**config.mk**
```make
export PLATFORM = asap7
export DESIGN_NAME = gen_phv_conf_parser_v2
export DESIGN_NICKNAME = d
export VERILOG_FILES = /design/src/rtl/gen_phv_conf_parser_v2.sv
export SDC_FILE = /design/constraint.sdc
export NUM_CORES = 2
export LEC_CHECK = 0
export BUFFER_PORTS_ARGS = -buffer_cell BUFx2_ASAP7_75t_R
export CAP_MARGIN = 20
export CORE_MARGIN = 0.75
export CORE_UTILIZATION = 40
export CORNER = WC
export DETAILED_ROUTE_END_ITERATION = 10
export PLACE_DENSITY = 0.59
export SYNTH_ARGS = -nofsm -noshare
export SYNTH_HDL_FRONTEND = slang
export SYNTH_SLANG_ARGS = --single-unit
```
**constraint.sdc**
```tcl
# times in ps, capacitances in fF
create_clock -name i_clk -period 682 [get_ports i_clk]
set_input_delay 68.2 -clock i_clk [delete_from_list [all_inputs] [get_ports i_clk]]
set_output_delay 68.2 -clock i_clk [all_outputs]
set_load 5 [all_outputs]
```
**src/rtl/gen_phv_conf_parser_v2.sv**
```systemverilog
// gen_phv_conf_parser_v2: forwards data packets, builds a PHV from leading words, and turns config packets into serialized rule writes.
module gen_phv_conf_parser_v2 #(
   parameter int          DW            = 128,
   parameter int          PHV_WIDTH     = 1024,
   parameter int          PKT_NUM       = PHV_WIDTH / DW,
   parameter logic [15:0] CONF_ETYPE    = 16'h9006,
   parameter int          RULE_PER_WORD = 1
) (
   input  logic                 i_clk,
   input  logic                 i_rst,
   input  logic                 i_pkt_valid,
   input  logic [DW+5:0]        i_pkt,
   output logic                 o_in_ready,
   input  logic [7:0]           i_inport,
   output logic                 o_pkt_valid,
   output logic [DW+5:0]        o_pkt,
   output logic                 o_phv_valid,
   input  logic                 i_phv_ready,
   output logic [PHV_WIDTH-1:0] o_phv,
   output logic                 o_rule_wren,
   output logic [31:0]          o_rule_addr,
   output logic [31:0]          o_rule_wdata,
   output logic [15:0]          o_err_cnt,
   output logic [15:0]          o_phv_drop_cnt
);
   localparam logic [1:0] IDLE = 2'd0, DATA = 2'd1, CONF = 2'd2, CONF_SER = 2'd3;
   localparam int CW = $clog2(PKT_NUM + 1);
   localparam int RW = RULE_PER_WORD;

   logic [1:0]           state;
   logic [CW-1:0]        cnt;
   logic [PHV_WIDTH-1:0] build, build_nxt;
   logic [DW-1:0]        data, conf_word, src_word;
   logic [RW-1:0]        pend, slot_ok, src_mask, rest;
   logic [31:0]          sel_addr, sel_data;
   logic [1:0]           tag;
   logic                 conf_last, acc, head, inv, bt, conf_et, fwd, conf_in, fire, phv_done, err_inc;

   assign tag        = i_pkt[DW+5:DW+4];
   assign data       = i_pkt[DW-1:0];
   assign o_in_ready = state != CONF_SER;
   assign acc        = i_pkt_valid & o_in_ready;
   assign head       = tag == 2'b01;
   assign inv        = tag == 2'b00;
   assign bt         = tag[1];
   assign conf_et    = data[31:16] == CONF_ETYPE;
   assign fwd        = (head & !conf_et) | (bt & state == DATA);
   assign conf_in    = acc & bt & state == CONF;
   assign phv_done   = acc & tag == 2'b10 & state == DATA;
   assign err_inc    = acc & (inv | (head & (state == DATA | state == CONF)) | (bt & state == IDLE));
   assign src_word   = state == CONF_SER ? conf_word : data;
   assign src_mask   = state == CONF_SER ? pend : slot_ok;
   assign rest       = src_mask & (src_mask - RW'(1));
   assign fire       = state == CONF_SER | conf_in;

   // Bits [15:8] carry the ingress port and survive every later slice write.
   always_comb begin
      build_nxt = build;
      if (head) begin
         build_nxt = '0;
         build_nxt[PHV_WIDTH-1 -: DW] = data;
         build_nxt[15:8] = i_inport;
      end else begin
         for (int n = 1; n < PKT_NUM; n++)
            if (cnt == CW'(n)) build_nxt[PHV_WIDTH-1-DW*n -: DW] = data;
         build_nxt[15:8] = build[15:8];
      end
   end

   always_comb begin
      slot_ok = '0;
      for (int k = 0; k < RW; k++) slot_ok[k] = data[16+64*k +: 32] != 32'hFFFF_FFFF;
   end

   // Descending scan so the lowest pending slot wins.
   always_comb begin
      sel_addr = '0;
      sel_data = '0;
      for (int k = RW - 1; k >= 0; k--)
         if (src_mask[k]) begin
            sel_addr = src_word[16+64*k +: 32];
            sel_data = src_word[48+64*k +: 32];
         end
   end

   always_ff @(posedge i_clk) begin
      if (i_rst) begin
         state          <= IDLE;
         cnt            <= '0;
         build          <= '0;
         conf_word      <= '0;
         pend           <= '0;
         conf_last      <= 1'b0;
         o_pkt_valid    <= 1'b0;
         o_pkt          <= '0;
         o_phv_valid    <= 1'b0;
         o_phv          <= '0;
         o_rule_wren    <= 1'b0;
         o_rule_addr    <= '0;
         o_rule_wdata   <= '0;
         o_err_cnt      <= '0;
         o_phv_drop_cnt <= '0;
      end else begin
         o_pkt_valid <= acc & fwd;
         if (acc & fwd) begin
            o_pkt <= i_pkt;
            build <= build_nxt;
            cnt   <= head ? CW'(1) : (cnt < CW'(PKT_NUM) ? cnt + CW'(1) : cnt);
         end
         o_rule_wren <= fire & |src_mask;
         if (fire & |src_mask) begin
            o_rule_addr  <= sel_addr;
            o_rule_wdata <= sel_data;
         end
         if (err_inc && o_err_cnt != 16'hFFFF) o_err_cnt <= o_err_cnt + 16'd1;
         if (phv_done) begin
            if (o_phv_valid & !i_phv_ready) begin
               if (o_phv_drop_cnt != 16'hFFFF) o_phv_drop_cnt <= o_phv_drop_cnt + 16'd1;
            end else begin
               o_phv_valid <= 1'b1;
               o_phv       <= build_nxt;
            end
         end else if (i_phv_ready) o_phv_valid <= 1'b0;
         if (state == CONF_SER) begin
            pend <= rest;
            if (rest == '0) state <= conf_last ? IDLE : CONF;
         end else if (acc & !inv) begin
            if (head) state <= conf_et ? CONF : DATA;
            else if (state == DATA & !tag[0]) state <= IDLE;
            else if (state == CONF) begin
               conf_word <= data;
               pend      <= rest;
               conf_last <= !tag[0];
               state     <= rest != '0 ? CONF_SER : (tag[0] ? CONF : IDLE);
            end
         end
      end
   end
endmodule

```
After elaboration in Yosys (flattened, before gate mapping). Cells that the tools add are included.

Register bits: 2369. Input bits: 146. Output and inout bits: 1258. Word-level logic and storage cells: 118.

Add/sub/neg operators: 4. Magnitude comparators: 1. Eq/ne operators: 21. Mux-type cells: 33. Bitwise operators: 25. Reduce and logical (&&, ||, !) cells: 19.

Operators by type and width (count): $mux W128 (8); $mux W896 (1); $mux W80 (1); $mux W32 (2); $add A16 B1 Y16 const B (2); $ne A16 B16 Y1 const B (2); $ne A32 B32 Y1 const B (1); $mux W2 (10); $and A1 B1 Y1 (16); $eq A16 B16 Y1 const B (1); $eq A4 B3 Y1 const B (4); $mux W1 (9); $eq A4 B2 Y1 const B (2); $mux W4 (2); $ne A2 B2 Y1 const B (4); $reduce_bool A2 Y1 (4); $eq A2 B2 Y1 const B (3); $reduce_and A2 Y1 (3); $reduce_and A3 Y1 (2); $or A1 B1 Y1 (5); $reduce_and A5 Y1 (1); $add A4 B1 Y4 const B (1); $eq A2 B1 Y1 const B (2); $eq A4 B1 Y1 const B (1); other kinds (9) (16).

Longest topological paths before layout.
Word-level depth: 10. Depth in mapped cells: 11. Depth with buffers taken out: 5.

Worst setup path before layout. Ideal clock, no wire load.

Kind: register to register. From: reg state[1]. To: reg o_phv[452]. Setup time: 27.3 ps. Arrival: 450.7 ps. Required time: 654.7 ps. Setup slack: 204.0 ps. Cell stages (with the launch flop): 12. Buffers on the path: 6. Clock period less this slack: 478.0 ps. Cells stage by stage: DFFHQNx1 > BUFx4f > NAND2x1 > OR4x1 > OR2x2 > BUFx6f > BUFx12f > BUFx12f > BUFx12f > NAND2x1 > OA211x2 > BUFx3.

Longest elaborated chain between the ends: 5. Elaborated cells on any way between the ends: 6. Those cells by class: eq/ne: 2; bitwise: 3; reduce/logical: 1.

RTL lines: start, declared (RTL line 30) `logic [1:0] state;`; start signal, assigned (RTL line 126) `if (rest == '0) state <= conf_last ? IDLE : CONF;`; start signal, assigned (RTL line 128) `if (head) state <= conf_et ? CONF : DATA;`; start signal, assigned (RTL line 134) `state <= rest != '0 ? CONF_SER : (tag[0] ? CONF : IDLE);`; $ne A2 B2 Y1 (RTL line 41) `assign o_in_ready = state != CONF_SER;`; $and A1 B1 Y1 (RTL line 42) `assign acc = i_pkt_valid & o_in_ready;`; $and A1 B1 Y1 (RTL line 49) `assign phv_done = acc & tag == 2'b10 & state == DATA;`; $and A1 B1 Y1 * (RTL line 49); $reduce_and A2 Y1 (no source line) *; end signal, assigned (RTL line 121) `o_phv <= build_nxt;`; end, declared (RTL line 19) `output logic [PHV_WIDTH-1:0] o_phv,`.

Every way passes the cells marked *; elsewhere a longest branch is shown, timed or not. A chain may end at the register's enable or synchronous reset.

Worst setup path in the final report.
From: reg state[1]. To: reg o_pkt[80].

Longest elaborated chain between the ends: 4. Elaborated cells on any way between the ends: 6. Those cells by class: eq/ne: 2; bitwise: 4.

RTL lines: $eq A2 B1 Y1 (RTL line 47) `assign fwd = (head & !conf_et) | (bt & state == DATA);`; $and A1 B1 Y1 (RTL line 47); $or A1 B1 Y1 (RTL line 47); $and A1 B1 Y1 * (RTL line 105) `if (acc & fwd) begin`; end signal, assigned (RTL line 106) `o_pkt <= i_pkt;`; end, declared (RTL line 16) `output logic [DW+5:0] o_pkt,`.

Marks and branches as above.

==> impl_metrics.csv <==
group,metric,value,unit
timing,post-route-period-util,0.9643,
power,design_power_total,0.006961,W
critical_path,cp_top_family,"buffers and inverters",
route,wirelength,56320,microns
die,fp-row-count,252,
yosys,yosysMostFrequentCell,"OA211x2",
timing,relSlewSlack,-0.01477,
critical_path,critPathMaxStageDelay,128,ps
yosys,syn_nets,14070,
timing,grt_setup_unrepaired,"no",
power,peakVddDrop,2556,uV
power,p_int,0.005288,W
critical_path,endpoint_kind,"flip-flop",
critical_path,critPathBufInv,3,
outcome,violations,"slew limit",
place,place_congestion,0.5890,
cts,clk_pin_slew,25,ps
yosys,synthesis.area,0.001861,sq mm
yosys,ys.flop_type,"DFFHQNx1",
place,hpwlAfterDp,37600,microns
place,portBuffers,1403,
power,p_seq_frac,0.465,
job,max_cap_viol_count,0,
critical_path,arrival,792,ps
yosys,synth_area_leaders,"DFFHQNx1 (36%), OA211x2 (20%), AO31x2 (11%)",
grt,grt_pass1_vias,112100,
critical_path,crit_path_top_delay_cell,"DFFHQNx1",
hold_path,hold_depth,4,
yosys,synth_cells,13930,
critical_path,cp-start-kind,"flip-flop",
yosys,synth_area_per_cell,0.1337,sq um
critical_path,setup.worst_path.class,"reg2reg",
hold_path,hold_path_class,"in2reg",
cts,cts_inserted_buffers,144,
die,die_y,69.72,microns
timing,finalSetupTns,0,ps
timing,maxSlewViolCount,16,
yosys,synthTopCellsByCount,"OA211x2 (3127), DFFHQNx1 (2288), NAND2x1 (1786)",
grt,grt_max_degree,105,
critical_path,crit_cells,6,
power,leakagePower,28430,nW
die,coreArea,0.004640,sq mm
power,switchingPower,0.001644,W
critical_path,crit_chain,"INVx1, OR3x2, BUFx6f, BUFx3, OA211x2, AOI211x1",
timing,skew,17.38,ps
critical_path,reg2reg_depth,6,
critical_path,cp_max_fo,51,
grt,track_usage,0.1314,
yosys,yosysTopAreaCellShare,0.3584,
final_layout,area_delta_synth_final,3.720,%
power,powerDensity,3605,mW/mm^2
route,routedWlPerCell,3.835,microns
timing,worst_pin_slew,324.7,ps
final_layout,fin_nets,13970,
die,ios,1404,
timing,hold_violations,0,
yosys,ys_warn_count,1,
cts,post_cts_resized,0,
die,die_x,69.72,microns
yosys,synth_seq_area_share,0.3584,
grt,grt_pass1_wl,78050,microns
route,drtIter0Drc,3413,
cts,cts_tree,"built",
route,vias,132500,
cts,insertion_delay,172,ps
route,drc,0,
route,firstDrtPassIters,5,
route,ant_nets,0,
timing,setup_viol,0,
final_layout,diodes,0,
power,power_frac_comb,0.090,
timing,timing.fmax,1.521,GHz
cts,clk_path_buf_depth,4,
grt,grt-ovfl-total,0,
critical_path,worstPathRequired,817,ps
yosys,synth_area_leader_cell,"DFFHQNx1",
yosys,synth-seq-cells,2288,
outcome,status,"complete, but fails checks",
yosys,ys_types,32,
cts,clock_sink_count,2288,
die,die_area,0.004860,sq mm
cts,cts_root_buf,"BUFx16f",
power,switching_share,0.2362,
yosys,synthArstFlopShare,0,
final_layout,drive_above_1_share,0.4794,
timing,finalCriticalPeriod,657.6,ps
cts,cts-htree-levels,4,
route,via_per_inst,9.024,
die,initial_core_util,0.4011,
power,clkPwrFrac,0.445,
==> layout make-up <==
class	count	area, sq um
clock buffer	222	73.47
clock inverter	26	4.534
fill	21920	2710
inverter	1533	67.18
multi-input combinational	7503	906.4
sequential	2288	667.2
tap	758	22.10
timing repair buffer	2356	189.7
==> worst reg2reg max path: stages (launching register included) <==
cell and delay (ps):
DFFHQNx1 128, INVx1 50, OR3x2 85, BUFx6f 77, BUFx3 142, OA211x2 121, AOI211x1 24
==> worst paths after layout <==
path	from	to	slack [ps]
max reg2reg	state[1]	o_pkt[80]	24
min	i_pkt[114]	build[114]	37
min reg2reg	o_phv[1021]	o_phv[1021]	85
max	state[1]	o_pkt[80]	24
==> kinds of logic after synthesis <==
logic type             share of synthesized area
AO/OA/AOI/OAI                             0.3469
XOR/XNOR                               0.0005170
buffers and inverters                     0.1547
flip-flops                                0.3584
AND/OR/NAND/NOR                           0.1395
==> metrics by stage <==
step	hold slack, ps	setup WS [ps]	cells	utilization	instance area, sq um
6_report	36.64	24.35	14690	0.4160	1931
5_1_grt	17.08	3.743	14690	0.4160	1931
4_1_cts	0.02308	34.64	14690	0.4160	1931
3_5_place_dp	84.64	33.24	14090	0.3937	1827
3_3_place_gp	84.51	33.60	14090	0.3937	1827
2_1_floorplan	80.78	204.0	13930	-	1861
==> cells in the final DEF, fill, tap and decap left out, types with 2 or more instances in the layout <==
cell,instances
AND2x2,9
AND3x1,21
AND4x1,12
AND4x2,2
AND5x1,9
AO21x1,148
AO31x2,890
AO32x1,2
AOI211x1,272
AOI21x1,11
BUFx10,19
BUFx16f,17
BUFx2,2016
BUFx24,136
BUFx3,107
BUFx4f,23
BUFx5,89
BUFx6f,170
CKINVDCx12,2
CKINVDCx6p67,3
CKINVDCx8,2
DFFHQNx1,2288
INVx1,1530
INVx3,9
INVx5,4
INVx6,2
INVx8,4
NAND2x1,1785
NOR2x1,902
NOR3x1,4
OA211x2,3127
OA21x2,12
OAI21x1,85
OR2x2,20
OR3x1,143
OR4x1,33
OR5x1,5
XNOR2x2,6
==> power groups by stage <==
stage / clock, W / sequential, W / combinational, W
2_1_floorplan: 0 / 0.00333 / 0.000486
3_5_place_dp: 0 / 0.00334 / 0.000591
3_3_place_gp: 0 / 0.00334 / 0.000591
5_1_grt: 0.00321 / 0.00324 / 0.000646
4_1_cts: 0.00311 / 0.00324 / 0.000623
6_report: 0.00310 / 0.00324 / 0.000624
==> layer usage <==
metal / vias to the layer above / GRT usage / wire, microns
M6: 4 / 0.0007957 / 55
M3: 9049 / 0.2617 / 26760
M1: 46690 / - / -
M4: 1271 / 0.04112 / 6375
M7: - / 0 / 1
M5: 40 / 0.01942 / 1356
M2: 75470 / 0.3174 / 21770
==> flip-flops by register name, indices dropped and copies added, names as in the netlist <==
| name | flops |
|---|---|
| build | 1024 |
| o_rule_wdata | 32 |
| o_phv_drop_cnt | 16 |
| o_pkt_valid | 1 |
| conf_last | 1 |
| state | 2 |
| o_err_cnt | 16 |
| o_phv | 1024 |
| cnt | 4 |
| o_pkt | 134 |
| o_rule_wren | 1 |
| o_rule_addr | 32 |
| o_phv_valid | 1 |
==> what timing repair did <==
item / 4_1_cts / 5_1_grt
hold endpoints to repair: 1023 / 0
setup buffers: 0 / 0
hold buffers: 351 / 0
Note: power is estimated with default switching activity, not from simulation.
